## config.mk

```make
export PLATFORM = asap7
export DESIGN_NAME = datapath_multi
export DESIGN_NICKNAME = d
export VERILOG_FILES = /design/src/rtl/datapath_multi.sv
export SDC_FILE = /design/constraint.sdc
export NUM_CORES = 1
export LEC_CHECK = 0
export BUFFER_PORTS_ARGS = -buffer_cell BUFx3_ASAP7_75t_R
export CAP_MARGIN = 40
export CORE_UTILIZATION = 64
export CORNER = TC
export DETAILED_ROUTE_END_ITERATION = 16
export GPL_ROUTABILITY_DRIVEN = 0
export PLACE_DENSITY = 0.92
export SKIP_CTS_REPAIR_TIMING = 1
export SYNTH_ARGS = -nofsm -noshare
export SYNTH_HDL_FRONTEND = slang
export SYNTH_SLANG_ARGS = --single-unit
```

## constraint.sdc

```tcl
# times in ps, capacitances in fF
create_clock -name Clk -period 790 [get_ports Clk]
set_input_delay 39.5 -clock Clk [delete_from_list [all_inputs] [get_ports Clk]]
set_output_delay 39.5 -clock Clk [all_outputs]
set_load 2 [all_outputs]
```

## src/rtl/datapath_multi.sv

```systemverilog
// Shift-and-add multiplier datapath: multiplicand, accumulator/multiplier shift register and bit counter.
// Define DATAPATH_MULTI_OVF_EN to add the registered Ovf output (product exceeds WIDTH bits).
module datapath_multi #(
  parameter int WIDTH = 32
) (
  input  logic                 Clk,
  input  logic                 Rst,
  input  logic                 Load,
  input  logic                 Ad,
  input  logic                 Sh,
  input  logic                 Done,
  input  logic [WIDTH-1:0]     Mcand,
  input  logic [WIDTH-1:0]     Mplier,
  output logic                 M,
  output logic                 K,
`ifdef DATAPATH_MULTI_OVF_EN
  output logic                 Ovf,
`endif
  output logic [2*WIDTH-1:0]   Product
);

  localparam int CW = $clog2(WIDTH);

  logic [WIDTH-1:0]   b;
  logic [2*WIDTH:0]   acc;
  logic [CW-1:0]      cnt;
  logic [WIDTH:0]     sum;
  logic [CW-1:0]      cntNext;

  // The carry of the add lands in acc[2W] and is pulled back into the product by the next shift.
  always_comb begin
    sum     = {1'b0, acc[2*WIDTH-1:WIDTH]} + {1'b0, b};
    cntNext = (cnt == CW'(WIDTH-1)) ? '0 : cnt + 1'b1;
  end

  always_ff @(posedge Clk) begin
    if (Rst) begin
      b   <= '0;
      acc <= '0;
      cnt <= '0;
    end else if (Load) begin
      b   <= Mcand;
      acc <= {{(WIDTH+1){1'b0}}, Mplier};
      cnt <= '0;
    end else if (Ad && Sh) begin
      acc <= {1'b0, sum, acc[WIDTH-1:1]};
      cnt <= cntNext;
    end else if (Ad) begin
      acc <= {sum, acc[WIDTH-1:0]};
    end else if (Sh) begin
      acc <= {1'b0, acc[2*WIDTH:1]};
      cnt <= cntNext;
    end
  end

  // Done samples the accumulator as it stood before any same-cycle command.
  always_ff @(posedge Clk) begin
    if (Rst) begin
      Product <= '0;
    end else if (Done) begin
      Product <= acc[2*WIDTH-1:0];
    end
  end

`ifdef DATAPATH_MULTI_OVF_EN
  always_ff @(posedge Clk) begin
    if (Rst) begin
      Ovf <= 1'b0;
    end else if (Done) begin
      Ovf <= |acc[2*WIDTH-1:WIDTH];
    end
  end
`endif

  assign M = acc[0];
  assign K = (cnt == CW'(WIDTH-1));

endmodule

```

==> flow_summary.ini, run 1 <==
[run_status]
status = finished clean

[floorplan]
die_width_um = 17.0
rows = 55
pin_count = 136
dieArea_um2 = 289
coreArea_um2 = 222
start_util = 0.649
die_y_um = 17.0

[logic_synthesis]
mappedNetlistArea_um2 = 144
synth.top_cell.area_share = 0.336
synth_cells = 1155
synthFlopType = DFFHQNx1
yosys-top-cells-area = DFFHQNx1 (34%), OA211x2 (13%), NAND2x1 (12%)
synth-seq-cells = 166
ys_types = 46
syn_area_per_cell_um2 = 0.125
yosysWarnings = 1
async_reset_ff_frac = 0
syn_nets = 1226
synth_top_area_cell = DFFHQNx1
yosysSeqAreaShare = 0.336

[clocking]
cts_sinks = 166
h-tree-depth = 4
cts_tree = built
path_clk_slew_ps = 19
insertion_delay_ps = 89
clockBufferDepth = 2
cts_made_buffers = 17
root_buffer = BUFx4

[finish]
drive_gt1_frac = 0.509
diodes = 0
num-nets-final = 1420
n_fill_cell = 943
area_growth_pct = 17.5

[pwr]
p_total_uw = 662
power.leakage_uw = 0.153
vdd_drop_max_mv = 1.61
pwr_density_cell_nw_per_um2 = 3910

[drt]
routed_wl_mm = 2.97
wl_per_cell_um = 2.02
ant_nets = 0
drt_pass1_iterations = 4
vias_per_cell = 7.49
drt_iter0_drc = 235
drc = 0
vias = 11000

[place]
place_hpwl_mm = 1.89
io_buffers = 135

[worst_setup_path]
required_ps = 861
endpoint_kind = flop
crit_type = flop to flop
cp.arrival_ps = 509
cp_max_fo = 4
r2r_start = acc[33]
critPathLaunch = acc[33]
start_kind = flop

[global_routing]
grt_pass1_vias = 9672
track_usage = 0.116
grt_max_degree = 67
overflow = 0
grt_first_pass_wirelength_mm = 4.41

[sta]
fin_skew_ps = 8.81
setup_viol = 0
max_freq_ghz = 2.28
finalCriticalPeriod_ps = 438
tightest_slew_ps = 232
final.setup.tns_ps = 0
maxSlewHeadroom = 0.274
maxSlewViolCount = 0
rsz0062_at_grt = false
period_share = 0.554
hold_viol = 0

[job]
maxCapViolCount = 0

[min_path]
min-delay-start = Mplier[1]
min-delay-path-class = primary input to flop
## synthesized netlist by cell type (2+ instances only)
cell type    n
NAND3x1      2
AO22x1       2
XOR2x2      37
AO21x1      61
BUFx2       83
NOR3x1       4
AO211x2      2
AOI21x1     17
AND3x1      15
DFFHQNx1   166
BUFx3        7
BUFx6f       4
XNOR2x1      3
OA21x2      33
AOI211x1     5
OR2x2       27
OAI21x1     12
AOI22x1      2
OR3x1       18
OA221x2      2
MAJx2       26
AND2x2      63
AO32x1       4
OA31x2       3
NAND2x1    190
INVx1      122
NOR2x1      19
XNOR2x2     20
BUFx4        2
AND4x1      15
OA211x2    165
OAI22x1      4
AO21x2       2
AO221x1      6
## layout by cell type (no fill, tap or decap), types with 20 or more instances in the layout
master / Yosys / routed
BUFx3: 7 / 139
OA21x2: 33 / 33
XNOR2x2: 20 / 20
BUFx2: 83 / 128
NAND2x1: 190 / 190
INVx1: 122 / 119
XOR2x2: 37 / 37
OR2x2: 27 / 27
MAJx2: 26 / 26
DFFHQNx1: 166 / 166
OA211x2: 165 / 165
AND2x2: 63 / 63
AO21x1: 61 / 61
## critical path, cell delays in order, from the launching register on
cell and delay [ps]:
DFFHQNx1 63, INVx1 28, FAx1 34, MAJx2 37, OA211x2 36, OR3x1 32, OA221x2 45, OA31x2 29
OA211x2 38, AND4x2 24, AOI21x1 14, AND5x2 40
## registers in the layout (all words and copies together) (netlist names)
register  cells
Product      64
acc          65
b            32
cnt           5
## path summary, 6_finish.rpt
| kind | depth (start not counted) | to | slack [ps] |
|---|---|---|---|
| worst max register to register | 11 | acc[57] | 352 |
| worst min register to register | 2 | cnt[1] | 69 |
| worst max-delay path | 11 | acc[57] | 352 |
| worst min-delay path | 4 | acc[1] | 6 |
## kinds of logic after synthesis
kind of cell | Yosys count | share of synthesized area
XOR/XNOR | 60 | 0.0670
buffers and inverters | 219 | 0.0895
AO/OA/AOI/OAI | 325 | 0.259
flip-flops | 166 | 0.336
AND/OR/NAND/NOR | 358 | 0.224
adder cells (fa/ha/maj) | 27 | 0.0251
## layer usage
| layer | vias to the layer above | routed length [um] | part of all wire | GRT usage |
|---|---|---|---|---|
| M7 | - | 0 | 0 | 0 |
| M1 | 4289 | - | - | - |
| M2 | 5949 | 1050 | 0.35 | 0.257 |
| M5 | 0 | 87 | 0.029 | 0.0338 |
| M6 | 0 | 0 | 0 | 0 |
| M3 | 687 | 1510 | 0.51 | 0.236 |
| M4 | 98 | 328 | 0.11 | 0.0410 |
## where the power goes
part	total (uW)	switching, uW	internal, uW
combinational	144	65.6	78.0
sequential	283	17.5	265
clock	236	120	116
total	662	203	459
## final cells by class
type	count	area (um^2)	share of cell area
Sequential cell	166	48.4	0.286
Clock inverter	14	2.73	0.0161
Clock buffer	18	3.81	0.0225
Timing Repair Buffer	272	23.0	0.136
Multi-Input combinational cell	770	82.9	0.489
Inverter	122	5.38	0.0318
Tap cell	110	3.21	0.0189
## stage by stage
stage               instances  utilization  cell area, um^2  worst slack (ps)  hold slack (ps)
finish                   1472        0.763              169               352             5.54
global route             1472        0.763              169               343            0.173
CTS                      1342        0.718              160               355            -39.8
detailed placement       1310        0.689              153               357             55.7
global placement         1308        0.685              152               362             55.3
floorplan                1155            -              144               374             35.2
No activity file was read; power rests on OpenSTA's default activity.
==> inputs of run 2 (changes only) <==
--- a/config.mk
+++ b/config.mk
@@ -7,11 +7,11 @@
 export LEC_CHECK = 0
 export BUFFER_PORTS_ARGS = -buffer_cell BUFx3_ASAP7_75t_R
 export CAP_MARGIN = 40
-export CORE_UTILIZATION = 64
+export CORE_UTILIZATION = 54
 export CORNER = TC
 export DETAILED_ROUTE_END_ITERATION = 16
 export GPL_ROUTABILITY_DRIVEN = 0
-export PLACE_DENSITY = 0.92
+export PLACE_DENSITY = 0.83
 export SKIP_CTS_REPAIR_TIMING = 1
 export SYNTH_ARGS = -nofsm -noshare
 export SYNTH_HDL_FRONTEND = slang
==> constraint.sdc (replaced) <==
# times in ps, capacitances in fF
create_clock -name Clk -period 400 [get_ports Clk]
set_input_delay 20 -clock Clk [delete_from_list [all_inputs] [get_ports Clk]]
set_output_delay 20 -clock Clk [all_outputs]
set_load 2 [all_outputs]
==> run 2 against run 1 <==
Clock skew up 2.6 ps. Clock power rose by 110%. Worst setup slack got worse by 350 ps. Critical endpoint unchanged. Cell count grew 7.9%. Via count increased by 2.9%.
==> flow_summary.ini, run 2 (synthesized netlist as in run 1, its figures left out) <==
[worst_setup_path]
start_kind = flop
crit_type = flop to flop
cp.arrival_ps = 474
cp_max_fo = 4
required_ps = 475
endpoint_kind = flop

[finish]
area_growth_pct = 23.7
layout_common_cells = BUFx2 (196), NAND2x1 (190), BUFx3 (176)
largest_reg_flops = 65
num-nets-final = 1526
drive_gt1_frac = 0.545
final_common_cell = BUFx2
diodes = 0
stdcell_area_um2 = 178
top_regs = acc (65), Product (64), b (32)
fin_cells = 1588
top_register = acc

[floorplan]
dieArea_um2 = 336
pin_count = 136
die_width_um = 18.3
die_y_um = 18.3
rows = 60
start_util = 0.546
coreArea_um2 = 264

[sta]
fin_skew_ps = 11.4
max_freq_ghz = 2.51
whs_ps = 1.32
period_share = 0.997
final.setup.tns_ps = 0
maxSlewViolCount = 0
maxSlewHeadroom = 0.461
setup_viol = 0
tightest_slew_ps = 173
hold_viol = 0
finalCriticalPeriod_ps = 399
rsz0062_at_grt = true

[clocking]
h-tree-depth = 4
clockBufferDepth = 2
cts_tree = built
insertion_delay_ps = 91
root_buffer = BUFx4
cts_made_buffers = 17
cts_sinks = 166
path_clk_slew_ps = 19

[place]
place_hpwl_mm = 2.03
dp_cells = 1358
placed_area_um2 = 157
io_buffers = 135

[global_routing]
overflow = 0
grt_pass1_vias = 9572
grt_first_pass_wirelength_mm = 4.52
grt_max_degree = 72
track_usage = 0.0999

[job]
maxCapViolCount = 0

[drt]
vias_per_cell = 7.15
drc = 0
drt_pass1_iterations = 4
wl_per_cell_um = 1.92
ant_nets = 0
vias = 11300
drt_iter0_drc = 282
routed_wl_mm = 3.05

[min_path]
min-delay-path-class = primary input to flop

[run_status]
status = finished clean

[pwr]
pwr_density_cell_nw_per_um2 = 7610
vdd_drop_max_mv = 3.91
power.leakage_uw = 0.164
-- run 2: final timing paths --
| check | from | to | slack (ps) | cells after the start |
|---|---|---|---|---|
| max | acc[32] | acc[57] | 1 | 11 |
| min | Sh | acc[47] | 1 | 3 |
| max reg2reg | acc[32] | acc[57] | 1 | 11 |
| min reg2reg | cnt[3] | cnt[3] | 69 | 2 |
-- run 2: routing by layer --
metal	routed length (um)	share of wire	vias up	track usage
M7	0	0	-	0
M6	0	0	0	0
M5	72	0.024	0	0.0210
M2	1100	0.36	6126	0.224
M1	-	-	4502	-
M3	1580	0.52	626	0.205
M4	296	0.097	93	0.0372
-- run 2: worst max-delay path: stages (launching register included) --
cell	delay, ps
DFFHQNx1	58
NOR2x1	18
FAx1	26
MAJx2	36
OA211x2	34
OR3x1	30
OA221x2	45
OA31x2	30
OA211x2	38
AND4x2	23
AOI21x1	14
AND5x2	32
-- run 2: final cells by class --
cell class,instances,area (um^2)
Fill cell,1320,85.9
Multi-Input combinational cell,770,82.9
Sequential cell,166,48.4
Timing Repair Buffer,378,30.8
Inverter,122,5.41
Clock buffer,20,4.36
Tap cell,120,3.50
Clock inverter,12,2.97
-- run 2: metrics by stage --
stage / power [uW] / setup WS, ps / util
floorplan: 786 / -8.40 / -
global placement: 836 / -2.11 / 0.591
detailed placement: 840 / -8.05 / 0.592
CTS: 1320 / -9.25 / 0.620
global route: 1390 / -12.0 / 0.675
finish: 1360 / 1.22 / 0.675
-- run 2: power by group --
part           switching [uW]  total [uW]  internal (uW)  leakage, uW
registers                28.1         552            524       0.0374
logic                     141         312            171        0.118
clock network             237         493            255      0.00879
total                     406        1360            950        0.164
==> inputs of run 3 (changes only) <==
--- a/config.mk
+++ b/config.mk
@@ -7,7 +7,9 @@
 export LEC_CHECK = 0
 export BUFFER_PORTS_ARGS = -buffer_cell BUFx3_ASAP7_75t_R
 export CAP_MARGIN = 40
-export CORE_UTILIZATION = 54
+export CELL_PAD_IN_SITES_DETAIL_PLACEMENT = 1
+export CELL_PAD_IN_SITES_GLOBAL_PLACEMENT = 2
+export CORE_UTILIZATION = 35
 export CORNER = TC
 export DETAILED_ROUTE_END_ITERATION = 16
 export GPL_ROUTABILITY_DRIVEN = 0
==> run 3 against run 2 <==
The flow now finishes with violations (setup timing). Core utilization fell by 23 points. Worst setup slack lost 5.0 ps. Via count decreased by 0.71%. Clock power up 4%. Total power grew 1.6%.
==> flow_summary.ini, run 3 (synthesized netlist as in run 1, its figures left out) <==
[finish]
top_regs = acc (65), Product (64), b (32)
final_common_cell = BUFx2
num-nets-final = 1536
largest_reg_flops = 65
multi_input_area_um2 = 82.9
register_area_um2 = 48.4
layout_common_cells = BUFx2 (200), NAND2x1 (190), BUFx3 (183)
drive_gt1_frac = 0.548
diodes = 0
area_growth_pct = 24.2
top_register = acc
n_fill_cell = 2667

[sta]
fin_skew_ps = 6.21
max_freq_ghz = 2.48
maxSlewHeadroom = 0.353
setup_viol = 1
finalCriticalPeriod_ps = 404
period_share = 1.01
whs_ps = 8.58
hold_viol = 0
maxSlewViolCount = 0
rsz0062_at_grt = true
tightest_slew_ps = 207
layout_setup_ws_ps = -3.81
final.setup.tns_ps = -3.81

[global_routing]
grt_max_degree = 68
overflow = 0
track_usage = 0.0789
grt_first_pass_wirelength_mm = 5.07
grt_pass1_vias = 10000

[pwr]
pwr_density_cell_nw_per_um2 = 7700
power.leakage_uw = 0.165
vdd_drop_max_mv = 3.14

[clocking]
path_clk_slew_ps = 18
insertion_delay_ps = 91
h-tree-depth = 4
root_buffer = BUFx4
clockBufferDepth = 2
cts_tree = built
cts_made_buffers = 17
cts_sinks = 166

[min_path]
min_to = acc[31]
min-delay-start = Rst
holdPathStages = 6
min-delay-path-class = primary input to flop

[place]
pre_cts_slack_ps = -12.4
place_hpwl_mm = 2.36
io_buffers = 135

[floorplan]
start_util = 0.356
pin_count = 136
die_y_um = 22.3
rows = 74
die_width_um = 22.3
coreArea_um2 = 405
dieArea_um2 = 497

[worst_setup_path]
start_kind = flop
path_cells = NOR2x1, FAx1, MAJx2, OA211x2, OR3x1, OA221x2, OA31x2, OA211x2, AND4x2, AOI21x1, AND5x2
required_ps = 473
r2r_start = acc[32]
endpoint_kind = flop
cp_max_fo = 4
reg2reg_depth = 11
cp.arrival_ps = 477
reg2reg_slack_ps = -4
cp_slowest_cell = DFFHQNx1
crit_type = flop to flop
cpPeakStageDelay_ps = 58
r2r_end = acc[57]
crit_path_frequent_cell = OA211x2

[drt]
ant_nets = 0
vias = 11300
drt_iter0_drc = 209
vias_per_cell = 6.93
drc = 0
wl_m4_um = 195
wl_m2_mm = 1.44
drt_pass1_iterations = 4
routed_wl_mm = 3.47
wl_per_cell_um = 2.13
dr_wl_m3_mm = 1.76

[job]
maxCapViolCount = 0

[run_status]
violations = setup timing
status = complete, but fails checks
## run 3: changes by cell type in the layout (fill, tap and decap cells not counted), moves of 2 or more
cell / previous run / this run
CKINVDCx8: 2 / 0
BUFx10: 16 / 19
BUFx2: 196 / 200
BUFx3: 176 / 183
INVx6: 0 / 2
INVx8: 3 / 0
## run 3: layer usage
layer | up-vias | GRT usage | part of all wire
M7 | - | 0 | 0
M6 | 0 | 0 | 0
M5 | 0 | 0.0193 | 0.022
M4 | 92 | 0.0270 | 0.056
M3 | 402 | 0.160 | 0.51
M2 | 6252 | 0.177 | 0.42
M1 | 4521 | - | -
## run 3: worst max-delay path, delay by kind of cell, from the launching register on
family / cells / cell delay (ps)
AOI/OAI and AO/OA: 5 / 162
adders and majority gates: 2 / 61
DFF: 1 / 58
and+or+nand+nor: 4 / 104
## run 3: worst max path at each step
stage / from / endpoint / slack, ps / cells past startpoint
3_5_place_dp: acc[32] / acc[57] / -12 / 11
3_3_place_gp: b[0] / acc[57] / -8 / 11
6_report: acc[32] / acc[57] / -4 / 11
2_1_floorplan: acc[32] / acc[57] / -8 / 11
4_1_cts: acc[32] / acc[57] / -14 / 11
5_1_grt: acc[32] / acc[57] / -14 / 11
## run 3: cell type report
cell class | instances | share of cell area
multi-input combinational | 770 | 0.463
sequential | 166 | 0.270
inverter | 122 | 0.0302
timing repair buffer | 388 | 0.175
tap | 148 | 0.0241
clock buffer | 25 | 0.0306
clock inverter | 7 | 0.00660
## run 3: where the power goes
part / switching [uW] / internal [uW] / leakage [uW]
clock network: 212 / 299 / 0.00926
logic: 143 / 172 / 0.118
registers: 27.7 / 525 / 0.0374
total: 382 / 996 / 0.165
## run 3: stage by stage
step	power, uW	util	cells	cell area (um^2)
after floorplan	786	-	1155	144
after global placement	843	0.390	1394	158
after detailed placement	845	0.390	1394	158
after CTS	1350	0.406	1426	164
after global routing	1420	0.442	1626	179
final	1380	0.442	1626	179
